<file path="src/rtl/fq_pkg.sv">
// Shared types and helpers for the fetch queue.
// Latency: n/a (types, constants and a pure function only).
// Backpressure: n/a.
package fq_pkg;

  localparam logic [31:0] NOP_INSTR = 32'h0000_0000;

  typedef struct packed {
    logic [31:0] instr;
    logic [31:0] pc;
  } fq_entry_t;

  // Instructions are word aligned, so the two low PC bits carry no information.
  function automatic logic [31:0] align_pc(input logic [31:0] pc);
    return pc & ~32'h0000_0003;
  endfunction

endpackage

</file>
<file path="src/rtl/fq_ptr.sv">
// Wrapping read/write pointer for the fetch queue ring buffer.
// Latency: the new pointer value is visible the cycle after inc_i/clr_i.
// Backpressure: none; the caller decides when to advance.
module fq_ptr #(
  parameter int PTR_W = 2
) (
  input  logic             clk,
  input  logic             reset,
  input  logic             inc_i,
  input  logic             clr_i,
  output logic [PTR_W-1:0] ptr_o
);

  logic [PTR_W-1:0] ptr_q, ptr_d;

  // Clear wins over increment; power-of-two depth makes the natural overflow the wrap.
  always_comb begin
    ptr_d = ptr_q;
    if (clr_i) begin
      ptr_d = '0;
    end else if (inc_i) begin
      ptr_d = ptr_q + 1'b1;
    end
  end

  // Pointer register.
  always_ff @(posedge clk or posedge reset) begin
    if (reset) begin
      ptr_q <= '0;
    end else begin
      ptr_q <= ptr_d;
    end
  end

  assign ptr_o = ptr_q;

endmodule

</file>
<file path="src/rtl/fetch_queue.sv">
// Fetch-to-decode instruction buffer with branch-redirect flush; FQ_BYPASS_EN adds an empty-queue bypass.
// Latency: 1 cycle push-to-output (0 cycles through the bypass when FQ_BYPASS_EN is defined).
// Backpressure: in_ready drops when full regardless of out_ready; pushes while full are dropped and set sticky ovf.
module fetch_queue
  import fq_pkg::*;
#(
  parameter  int DEPTH  = 4,
  parameter  int DATA_W = 32,
  localparam int PTR_W  = $clog2(DEPTH)
) (
  input  logic              clk,
  input  logic              reset,
  input  logic              in_valid,
  input  logic [DATA_W-1:0] in_instr,
  input  logic [DATA_W-1:0] in_pc,
  output logic              in_ready,
  output logic              out_valid,
  output logic [DATA_W-1:0] out_instr,
  output logic [DATA_W-1:0] out_pc,
  input  logic              out_ready,
  input  logic              flush,
  output logic [PTR_W:0]    count,
  output logic              ovf
);

  localparam logic [PTR_W:0] FULL_CNT = (PTR_W+1)'(DEPTH);

  logic [PTR_W-1:0] rd_ptr, wr_ptr;
  logic [PTR_W:0]   count_q, count_d;
  logic             ovf_q, ovf_d;
  fq_entry_t        mem_q [DEPTH];
  logic             empty, full, bypass, push, pop;

  // Handshake decode and output mux; flush suppresses both push and pop.
  always_comb begin
    empty  = (count_q == '0);
    full   = (count_q == FULL_CNT);
    bypass = 1'b0;
`ifdef FQ_BYPASS_EN
    bypass = empty & in_valid & out_ready & ~flush;
`endif
    in_ready  = ~full;
    // A bypassed word goes straight to decode, so it must not also be written.
    push      = in_valid & ~full & ~flush & ~bypass;
    pop       = ~empty & out_ready & ~flush;
    out_valid = ~empty | bypass;
    out_instr = NOP_INSTR;
    out_pc    = '0;
    if (bypass) begin
      out_instr = in_instr;
      out_pc    = align_pc(in_pc);
    end else if (!empty) begin
      out_instr = mem_q[rd_ptr].instr;
      out_pc    = mem_q[rd_ptr].pc;
    end
  end

  // Occupancy and sticky overflow next state.
  always_comb begin
    count_d = count_q;
    ovf_d   = ovf_q | (in_valid & full & ~flush);
    if (flush) begin
      count_d = '0;
    end else if (push && !pop) begin
      count_d = count_q + 1'b1;
    end else if (pop && !push) begin
      count_d = count_q - 1'b1;
    end
  end

  // Occupancy and overflow registers.
  always_ff @(posedge clk or posedge reset) begin
    if (reset) begin
      count_q <= '0;
      ovf_q   <= 1'b0;
    end else begin
      count_q <= count_d;
      ovf_q   <= ovf_d;
    end
  end

  // Entry storage is not reset; count gates every read.
  always_ff @(posedge clk) begin
    if (push) begin
      mem_q[wr_ptr] <= '{instr: in_instr, pc: align_pc(in_pc)};
    end
  end

  fq_ptr #(.PTR_W(PTR_W)) u_rd_ptr (
    .clk   (clk),
    .reset (reset),
    .inc_i (pop),
    .clr_i (flush),
    .ptr_o (rd_ptr)
  );

  fq_ptr #(.PTR_W(PTR_W)) u_wr_ptr (
    .clk   (clk),
    .reset (reset),
    .inc_i (push),
    .clr_i (flush),
    .ptr_o (wr_ptr)
  );

  assign count = count_q;
  assign ovf   = ovf_q;

endmodule

</file>
<file path="config.mk">
export PLATFORM = ihp-sg13g2
export DESIGN_NAME = fetch_queue
export DESIGN_NICKNAME = d
export VERILOG_FILES = /design/src/rtl/fq_pkg.sv /design/src/rtl/fq_ptr.sv /design/src/rtl/fetch_queue.sv
export SDC_FILE = /design/constraint.sdc
export NUM_CORES = 1
export LEC_CHECK = 0
export BUFFER_PORTS_ARGS = -buffer_cell sg13g2_buf_4
export CORE_ASPECT_RATIO = 0.5
export CORE_UTILIZATION = 40
export DETAILED_ROUTE_END_ITERATION = 8
export GPL_TIMING_DRIVEN = 1
export HOLD_SLACK_MARGIN = 0.1
export PLACE_DENSITY = 0.65
export REMOVE_ABC_BUFFERS = 1
export SYNTH_ARGS = -nofsm -noshare
export SYNTH_HDL_FRONTEND = slang
export SYNTH_SLANG_ARGS = --single-unit
</file>
<file path="constraint.sdc">
create_clock -name clk -period 1.3 [get_ports clk]
set_input_delay 0.325 -clock clk [delete_from_list [all_inputs] [get_ports clk]]
set_output_delay 0.325 -clock clk [all_outputs]
set_load 0.01 [all_outputs]
</file>
==> impl_metrics.yaml, run 1 <==
run_status:
  status: "finished, violations left"
  violations: "setup timing"
synthesis:
  synth-simple-area-share_pct: 4.07
  ys_seq_area_share_pct: 57.2
  synth_seq_cells: 256
  synthCells: 735
  synth_comb_area_leader: "multiplexers"
  yosysUniqueCellTypes: 34
  yosysWarnings: 1
  synth_area_per_cell_um2: 29.8
  synth_xor_xnor_area_share_pct: 0.199
  synth_mux_area_share_pct: 31.8
  synth_area_um2: 21900
  synth_compound_area_share_pct: 0.397
timing:
  timing.final.crit_share_pct: 110
  drv_fanout: 0
  skew_ns: 0.00421
  fin_crit_ns: 1.43
  hold_viol_final: 0
  rsz0062_at_grt: "true"
  slew_violations: 0
  slew_headroom_pct: 89.5
  setup_violations: 63
  max_freq_mhz: 701
  tightestPinTransition_ns: 0.264
  setup_tns_ns: -6.67
  timing.final.ws_setup_ns: -0.127
die:
  io_pins: 139
  rows: 43
  die_w_um: 366
  nWellTaps: 0
  die-area_um2: 73400
  core_um2: 53800
  start_util_pct: 40.8
  die_y_um: 201
routing:
  detail_route.iter0.violations: 185
  drcViolationCount: 0
  wire_per_inst_um: 30.5
  ant_nets: 0
  wirelength_mm: 37.1
  vias: 6686
  vias_per_cell: 5.51
  first_pass_iters: 4
clock_network:
  htree_levels: 3
  root_buffer: "buf_16"
  cts_tree: "built"
  insertion_delay_ns: 0.26
  holdBufCountCts: 0
  cts_buffer_depth: 3
  cts_made_buffers: 41
  cts_sinks: 256
  clk_pin_slew_ns: 0.02
global_routing:
  antenna_found_initial: 0
  grt_max_degree: 9
  track_usage_pct: 6.56
  grt_pass1_wl_mm: 56.7
  grt-ovfl-total: 0
  grt_pass1_vias: 7723
final_layout:
  n_antenna_cell: 0
  nFillCells: 2716
  syn_to_final_growth_pct: 29.3
  final_nets: 1285
  drive_gt1_share_pct: 26.9
power_and_ir_drop:
  leakage_nw: 1850
  max-vdd-ir-drop_mv: 7.73
  pwr_density_cell_nw_per_um2: 867
place:
  io_buffers: 134
  pre_cts_ws_ns: -0.121
  dp_hpwl_mm: 28.3
  gp_congestion: 0.441
critical_path:
  path_class: "reg -> out"
  slowest_delay_ns: 0.23
  required_ns: 0.98
  crit_fanout: 8
  crit_top_cell: "buf_4"
  cp-end-kind: "output pin"
  cp.arrival_ns: 1.10
  start_kind: "flip-flop"
  critPathSlowestCell: "dfrbpq_2"
  worstPathCellList: "buf_16 > buf_4 > mux4_1 > and2_1 > buf_4"
run:
  cap_violations: 0
worst_hold_path:
  min_path_type: "in -> reg"
[area by class of cell]
cell class / instances / area [µm²] / area share (%)
clock buffers: 41 / 1860 / 6.56
inverters: 4 / 27.2 / 0.0960
multi-input cells: 415 / 8000 / 28.2
flip-flops and latches: 256 / 12500 / 44.3
tie cells: 250 / 1810 / 6.40
repair buffers: 248 / 4100 / 14.5
[state kept, by name, indices dropped and copies added, names as in the netlist]
| signal | cells |
|---|---|
| count | 3 |
| mem_q | 248 |
| ovf | 1 |
| u_rd_ptr.ptr_o | 2 |
| u_wr_ptr.ptr_o | 2 |
[per-stage QoR]
stage | std cells | power [mW] | utilization (%) | hold WS [ns] | cell area (µm²)
2_1_floorplan | 925 | 16.5 | - | 0.291 | 22400
3_3_place_gp | 1163 | 17.4 | 48.2 | 0.291 | 25900
3_5_place_dp | 1163 | 17.6 | 48.2 | 0.285 | 25900
4_1_cts | 1207 | 24.6 | 52.0 | 0.234 | 27900
5_1_grt | 1214 | 25.4 | 52.7 | 0.228 | 28300
6_report | 1214 | 24.6 | 52.7 | 0.271 | 28300
[cell usage in the layout, fill, tap and decap left out, types with 2 or more instances in the layout]
master	count
a221oi_1	2
dfrbpq_1	252
buf_16	55
nor4_2	2
buf_4	144
nand2_1	3
tiehi	248
o21ai_1	3
and2_2	2
xor2_1	3
mux2_2	49
nor2b_1	5
nand2b_1	2
buf_2	21
or3_2	2
and2_1	61
mux2_1	200
a21oi_1	2
nand3_1	2
tielo	2
buf_1	27
buf_8	42
nor2_1	6
dfrbpq_2	4
mux4_1	62
inv_1	3
[worst max-delay path, delay by kind of cell, from the launching register on]
kind | cells | cell delay (ns)
buffers and inverters | 3 | 0.29
DFF | 1 | 0.23
muxes | 1 | 0.23
and+or+nand+nor | 1 | 0.09
[cell families after synthesis]
| group | Yosys count |
|---|---|
| mux | 311 |
| flops | 256 |
| simple gates | 93 |
| buf+inv | 62 |
| compound gates | 8 |
| xor+xnor | 3 |
| other cells | 2 |
[power breakdown]
group	switching [mW]	internal (mW)
clock network	2.33	4.59
registers	0.726	13.6
logic	1.01	2.32
[cell usage after synthesis (all sizes together)]
cell / instances / share of area (%)
dfrbpq: 256 / 57
mux2: 249 / 21
and2: 63 / 2.6
mux4: 62 / 11
buf: 58 / 6.1
nor2: 7 / 0.25
nor2b: 6 / 0.26
inv: 4 / 0.12
nand2: 3 / 0.099
nand2b: 3 / 0.15
nor4: 3 / 0.25
o21ai: 3 / 0.12
or3: 3 / 0.19
xor2: 3 / 0.20
a21oi: 2 / 0.083
a221oi: 2 / 0.13
nand3: 2 / 0.083
a21o: 1 / 0.058
and3: 1 / 0.058
nand4: 1 / 0.050
nor3: 1 / 0.075
tiehi: 1 / 0.033
tielo: 1 / 0.033
[layer usage]
metal	wire [µm]	vias up	GRT usage (%)
Metal5	0	-	0
Metal1	-	3679	-
Metal3	14500	18	9.90
Metal2	22400	2989	17.0
Metal4	136	0	0.0588
[path summary, 6_finish.rpt]
kind                                    from  slack (ns)                end  depth (start not counted)
min                             in_instr[16]        0.27       mem_q[1][46]                          2
max                        u_rd_ptr.ptr_o[0]       -0.13       out_instr[7]                          5
min in group asynchronous              reset        0.49           count[0]                          2
min reg2reg                              ovf        0.30                ovf                          1
max in group asynchronous              reset        0.78  u_wr_ptr.ptr_o[1]                          2
max reg2reg                         count[0]        0.06       mem_q[0][30]                          8
[what timing repair did]
| action | 4_1_cts | 5_1_grt |
|---|---|---|
| setup endpoints to repair | 86 | 154 |
| pin swaps | 16 | 9 |
| setup buffers | 3 | 8 |
| gates resized for setup | 22 | 34 |
No activity file was read; power rests on OpenSTA's default activity.
==> run 2: changes to the inputs <==
--- a/config.mk
+++ b/config.mk
@@ -6,12 +6,14 @@
 export NUM_CORES = 1
 export LEC_CHECK = 0
 export BUFFER_PORTS_ARGS = -buffer_cell sg13g2_buf_4
+export CELL_PAD_IN_SITES_DETAIL_PLACEMENT = 1
+export CELL_PAD_IN_SITES_GLOBAL_PLACEMENT = 2
 export CORE_ASPECT_RATIO = 0.5
 export CORE_UTILIZATION = 40
 export DETAILED_ROUTE_END_ITERATION = 8
 export GPL_TIMING_DRIVEN = 1
 export HOLD_SLACK_MARGIN = 0.1
-export PLACE_DENSITY = 0.65
+export PLACE_DENSITY = 0.8
 export REMOVE_ABC_BUFFERS = 1
 export SYNTH_ARGS = -nofsm -noshare
 export SYNTH_HDL_FRONTEND = slang
==> run 2 against run 1 <==
The flow still finishes with violations (setup timing). Flip-flop and latch count unchanged. Count of clock-buffer cells in the layout unchanged. Non-clock buffer count decreased by 2. Worst hold slack got worse by 0.00072 ns. Final cell count decreased by 0.16%. Sequential power about the same. Clock power about the same. Register-to-register slack about the same. Die area unchanged. Wire length increased by 5.9%. Critical path type unchanged. Largest cell class unchanged. Highest routed layer unchanged.
==> impl_metrics.yaml, run 2 (same netlist as run 1, synthesis figures left out) <==
final_layout:
  fin_cells: 1212
  drive_gt1_share_pct: 26.6
  n_antenna_cell: 0
  final_nets: 1283
  largest_reg_flops: 248
  syn_to_final_growth_pct: 29.0
  layout_commonest_cell: "dfrbpq_1"
  mostFrequentLayoutCells: "252 x dfrbpq_1, 248 x tiehi, 200 x mux2_1"
  regMostFlops: "mem_q"
critical_path:
  r2r-start: "count[1]"
  cp_num_buf_inv: 3
  path_class: "reg -> out"
  start_kind: "flip-flop"
  timing.rr.end: "mem_q[0][1]"
  slowest_delay_ns: 0.26
  rr_worst_depth: 8
  r2r_slack_ns: 0.07
  cp.arrival_ns: 1.10
  required_ns: 0.98
  worstPathCellList: "buf_8 > buf_16 > mux4_1 > and2_1 > buf_4"
  crit_fanout: 8
  critPathSlowestCell: "mux4_1"
  crit_family: "buffers and inverters"
  cp-end-kind: "output pin"
place:
  gp_congestion: 0.442
  io_buffers: 134
  dp_cells: 1164
  dp_hpwl_mm: 29.9
die:
  start_util_pct: 40.8
  rows: 43
  nWellTaps: 0
  die-area_um2: 73400
  io_pins: 139
  core_um2: 53800
  die_y_um: 201
  die_w_um: 366
clock_network:
  root_buffer: "buf_16"
  insertion_delay_ns: 0.26
  htree_levels: 3
  clk_pin_slew_ns: 0.02
  cts_tree: "built"
  cts_buffer_depth: 3
  cts_made_buffers: 41
  holdBufCountCts: 0
  cts_sinks: 256
run_status:
  violations: "setup timing"
  status: "finished, violations left"
timing:
  drv_fanout: 0
  slew_violations: 0
  max_freq_mhz: 700
  timing.final.crit_share_pct: 110
  fin_crit_ns: 1.43
  tightestPinTransition_ns: 0.223
  slew_headroom_pct: 91.1
  rsz0062_at_grt: "true"
  skew_ns: 0.00332
  setup_violations: 62
  hold_viol_final: 0
  timing.final.ws_setup_ns: -0.128
global_routing:
  grt_max_degree: 9
  antenna_found_initial: 0
  grt-ovfl-total: 0
  grt_pass1_vias: 7942
  track_usage_pct: 7.00
  grt_pass1_wl_mm: 59.7
worst_hold_path:
  holdPathEnd: "mem_q[3][58]"
  min_path_type: "in -> reg"
  worstHoldStart: "in_instr[28]"
  hold_depth: 2
power_and_ir_drop:
  max-vdd-ir-drop_mv: 15.7
  leakage_nw: 1760
  pwr_density_cell_nw_per_um2: 868
  power_mw: 24.6
routing:
  wirelength_mm: 39.2
  vias: 6733
  vias_per_cell: 5.56
  wire_per_inst_um: 32.4
  top_layer: "Metal4"
  drcViolationCount: 0
  first_pass_iters: 4
  dr_wl_metal3_mm: 15.1
  metal4_length_um: 92
  detail_route.iter0.violations: 196
  ant_nets: 0
  metal2Wirelength_mm: 24.0
run:
  cap_violations: 0
[run 2: cell count changes in the layout (fill, tap and decap cells not counted), sizes merged]
cell,previous run,this run
buf,289,287
[run 2: how the worst max path moves through the flow]
| stage | startpoint | endpoint | slack (ns) | cells after the start |
|---|---|---|---|---|
| final | u_rd_ptr.ptr_o[0] | out_instr[15] | -0.13 | 5 |
| after global routing | u_rd_ptr.ptr_o[0] | out_pc[31] | -0.21 | 5 |
| after CTS | u_rd_ptr.ptr_o[0] | out_instr[15] | -0.18 | 5 |
| after detailed placement | in_valid | mem_q[3][30] | -0.22 | 6 |
| after global placement | in_valid | mem_q[3][40] | -0.21 | 6 |
| after floorplan | count[0] | mem_q[3][0] | -2.37 | 5 |
[run 2: stage by stage]
stage | area, µm² | TNS (ns) | hold slack, ns | worst slack (ns) | utilization, %
finish | 28300 | -5.55 | 0.270 | -0.128 | 52.6
detailed placement | 26000 | -18.01 | 0.309 | -0.222 | 48.4
CTS | 28000 | -9.09 | 0.214 | -0.180 | 52.1
floorplan | 22400 | -527.08 | 0.291 | -2.37 | -
global route | 28300 | -11.21 | 0.228 | -0.211 | 52.6
global placement | 26000 | -16.10 | 0.305 | -0.209 | 48.4
[run 2: layout make-up]
type	count	area, µm²
clock buffer	41	1860
fill	3074	25500
inverter	4	27.2
multi-input combinational	415	8000
sequential	256	12500
tie	250	1810
timing repair buffer	246	4030
[run 2: where the power goes]
| group | internal (mW) | total (mW) | switching, mW |
|---|---|---|---|
| clock network | 4.59 | 6.92 | 2.32 |
| registers | 13.6 | 14.3 | 0.753 |
| logic | 2.28 | 3.30 | 1.02 |
| total | 20.5 | 24.6 | 4.10 |
[run 2: per-layer routing]
layer,global-route usage (%),vias to the layer above
Metal2,18.6,3046
Metal1,-,3671
Metal4,0,0
Metal3,10.3,16
Metal5,0,-
[run 2: timing repair]
action,in CTS,in global routing
pin swaps,2,3
setup endpoints to repair,114,156
setup buffers,3,4
gates cloned,0,0
resized for setup,18,27
==> run 3: changes to the inputs <==
--- a/config.mk
+++ b/config.mk
@@ -13,7 +13,7 @@
 export DETAILED_ROUTE_END_ITERATION = 8
 export GPL_TIMING_DRIVEN = 1
 export HOLD_SLACK_MARGIN = 0.1
-export PLACE_DENSITY = 0.8
+export PLACE_DENSITY = 0.74
 export REMOVE_ABC_BUFFERS = 1
 export SYNTH_ARGS = -nofsm -noshare
 export SYNTH_HDL_FRONTEND = slang
==> constraint.sdc (replaced) <==
create_clock -name clk -period 1.7 [get_ports clk]
set_input_delay 0.425 -clock clk [delete_from_list [all_inputs] [get_ports clk]]
set_output_delay 0.425 -clock clk [all_outputs]
set_load 0.01 [all_outputs]
==> run 3 against run 2 <==
The run now ends clean. Worst setup slack better by 0.25 ns. Critical path depth unchanged. Non-clock buffer count shrank 17. Core utilization is 1.7 points lower. Sequential power decreased by 23%. Final cell count decreased by 1.4%. Total power down 24%. Worst hold slack better by 0.039 ns. Register-to-register slack gained 0.21 ns. Highest routed layer unchanged.
==> impl_metrics.yaml, run 3 (same netlist as run 1, synthesis figures left out) <==
die:
  io_pins: 139
  die-area_um2: 73400
  core_um2: 53800
  die_w_um: 366
  start_util_pct: 40.8
  nWellTaps: 0
  rows: 43
  die_y_um: 201
power_and_ir_drop:
  max-vdd-ir-drop_mv: 6.01
  comb_power_share_pct: 12.8
  seqPwrFrac_pct: 58.8
  p_clk_share_pct: 28.5
  p_int_mw: 15.5
  swShare_pct: 16.7
  leakage_nw: 1790
  pwr_density_cell_nw_per_um2: 682
  power.switching_mw: 3.11
  power_mw: 18.6
final_layout:
  nFillCells: 3118
  final_util_pct: 50.9
  syn_to_final_growth_pct: 24.8
  drive_gt1_share_pct: 24.9
  mostFrequentLayoutCells: "253 x dfrbpq_1, 248 x tiehi, 200 x mux2_1"
  layout_commonest_cell: "dfrbpq_1"
  seqCellArea_um2: 12500
  final_nets: 1266
  largest_reg_flops: 248
  n_antenna_cell: 0
  multiInputGateArea_um2: 7990
  regMostFlops: "mem_q"
routing:
  wire_per_inst_um: 32.5
  first_pass_iters: 4
  vias: 6693
  vias_per_cell: 5.60
  wirelength_mm: 38.9
  detail_route.iter0.violations: 187
  drcViolationCount: 0
  ant_nets: 0
clock_network:
  clk_pin_slew_ns: 0.02
  cts_tree: "built"
  root_buffer: "buf_16"
  htree_levels: 3
  cts_made_buffers: 41
  cts_sinks: 256
  insertion_delay_ns: 0.26
  cts_buffer_depth: 3
global_routing:
  busiest_layer: "Metal2"
  grt_max_degree: 9
  grt_util_metal2_pct: 17.7
  global_route.usage.metal4_pct: 0
  use_metal3_pct: 11.1
  grt_pass1_vias: 7873
  track_usage_pct: 7.03
  grt_pass1_wl_mm: 59.8
  antenna_found_initial: 0
  grt-ovfl-total: 0
timing:
  setup_violations: 0
  max_freq_mhz: 634
  tightestPinTransition_ns: 0.262
  hold_viol_final: 0
  timing.final.crit_share_pct: 92.8
  skew_ns: 0.00470
  rsz0062_at_grt: "false"
  setup_tns_ns: 0
  drv_fanout: 0
  slew_headroom_pct: 89.6
  fin_crit_ns: 1.58
  slew_violations: 0
place:
  io_buffers: 134
  dp_hpwl_mm: 29.3
  gp_congestion: 0.450
run:
  cap_violations: 0
critical_path:
  cp-end-kind: "output pin"
  required_ns: 1.27
  start_kind: "flip-flop"
  crit_fanout: 8
  path_class: "reg -> out"
  cp.arrival_ns: 1.15
run_status:
  status: "complete, no violations"
worst_hold_path:
  min_path_type: "reg -> reg"
[run 3: worst max-delay path: stages, from the launching register on]
cell      delay, ns
dfrbpq_2       0.21
buf_8          0.11
buf_4          0.15
mux4_1         0.24
and2_1         0.10
buf_4          0.08
[run 3: power groups by stage]
| stage | sequential (mW) | clock [mW] | combinational, mW |
|---|---|---|---|
| after detailed placement | 11.0 | 0 | 2.36 |
| final | 11.0 | 5.31 | 2.38 |
| after floorplan | 10.8 | 0 | 1.78 |
| after global routing | 11.1 | 5.63 | 2.59 |
| after global placement | 11.0 | 0 | 2.31 |
| after CTS | 11.0 | 5.41 | 2.41 |
[run 3: cell type report]
| cell class | instances | area share (%) |
|---|---|---|
| Sequential cell | 256 | 45.9 |
| Clock buffer | 41 | 6.80 |
| Timing Repair Buffer | 229 | 11.4 |
| Multi-Input combinational cell | 415 | 29.2 |
| Inverter | 4 | 0.0995 |
| Tie cell | 250 | 6.63 |
[run 3: repair_timing]
action,CTS,global route
hold buffers,0,0
pin swaps,1,1
setup endpoints to repair,61,33
gates resized for setup,15,13
setup buffers,2,4
cloned,0,0
[run 3: routing by layer]
metal / part of all wire [%] / wire length [µm]
Metal2: 58 / 22600
Metal3: 42 / 16200
Metal4: 0.31 / 121
Metal5: 0 / 0
[run 3: final timing paths]
check	to	cells after the start	from	slack [ns]
max	out_instr[22]	5	u_rd_ptr.ptr_o[0]	0.12
min	ovf	1	ovf	0.31
max reg2reg	mem_q[3][35]	8	count[2]	0.28
min reg2reg	ovf	1	ovf	0.31
max in group asynchronous	count[2]	2	reset	1.09
min in group asynchronous	u_rd_ptr.ptr_o[1]	2	reset	0.59
[run 3: metrics by stage]
stage / hold slack (ns) / area (µm²) / worst slack [ns] / cells
after detailed placement: 0.309 / 25300 / 0.0754 / 1148
after global routing: 0.277 / 27300 / 0.000682 / 1195
final: 0.309 / 27300 / 0.122 / 1195
after CTS: 0.274 / 27200 / 0.00195 / 1191
after global placement: 0.306 / 25300 / 0.0780 / 1148
after floorplan: 0.291 / 22400 / -2.01 / 925
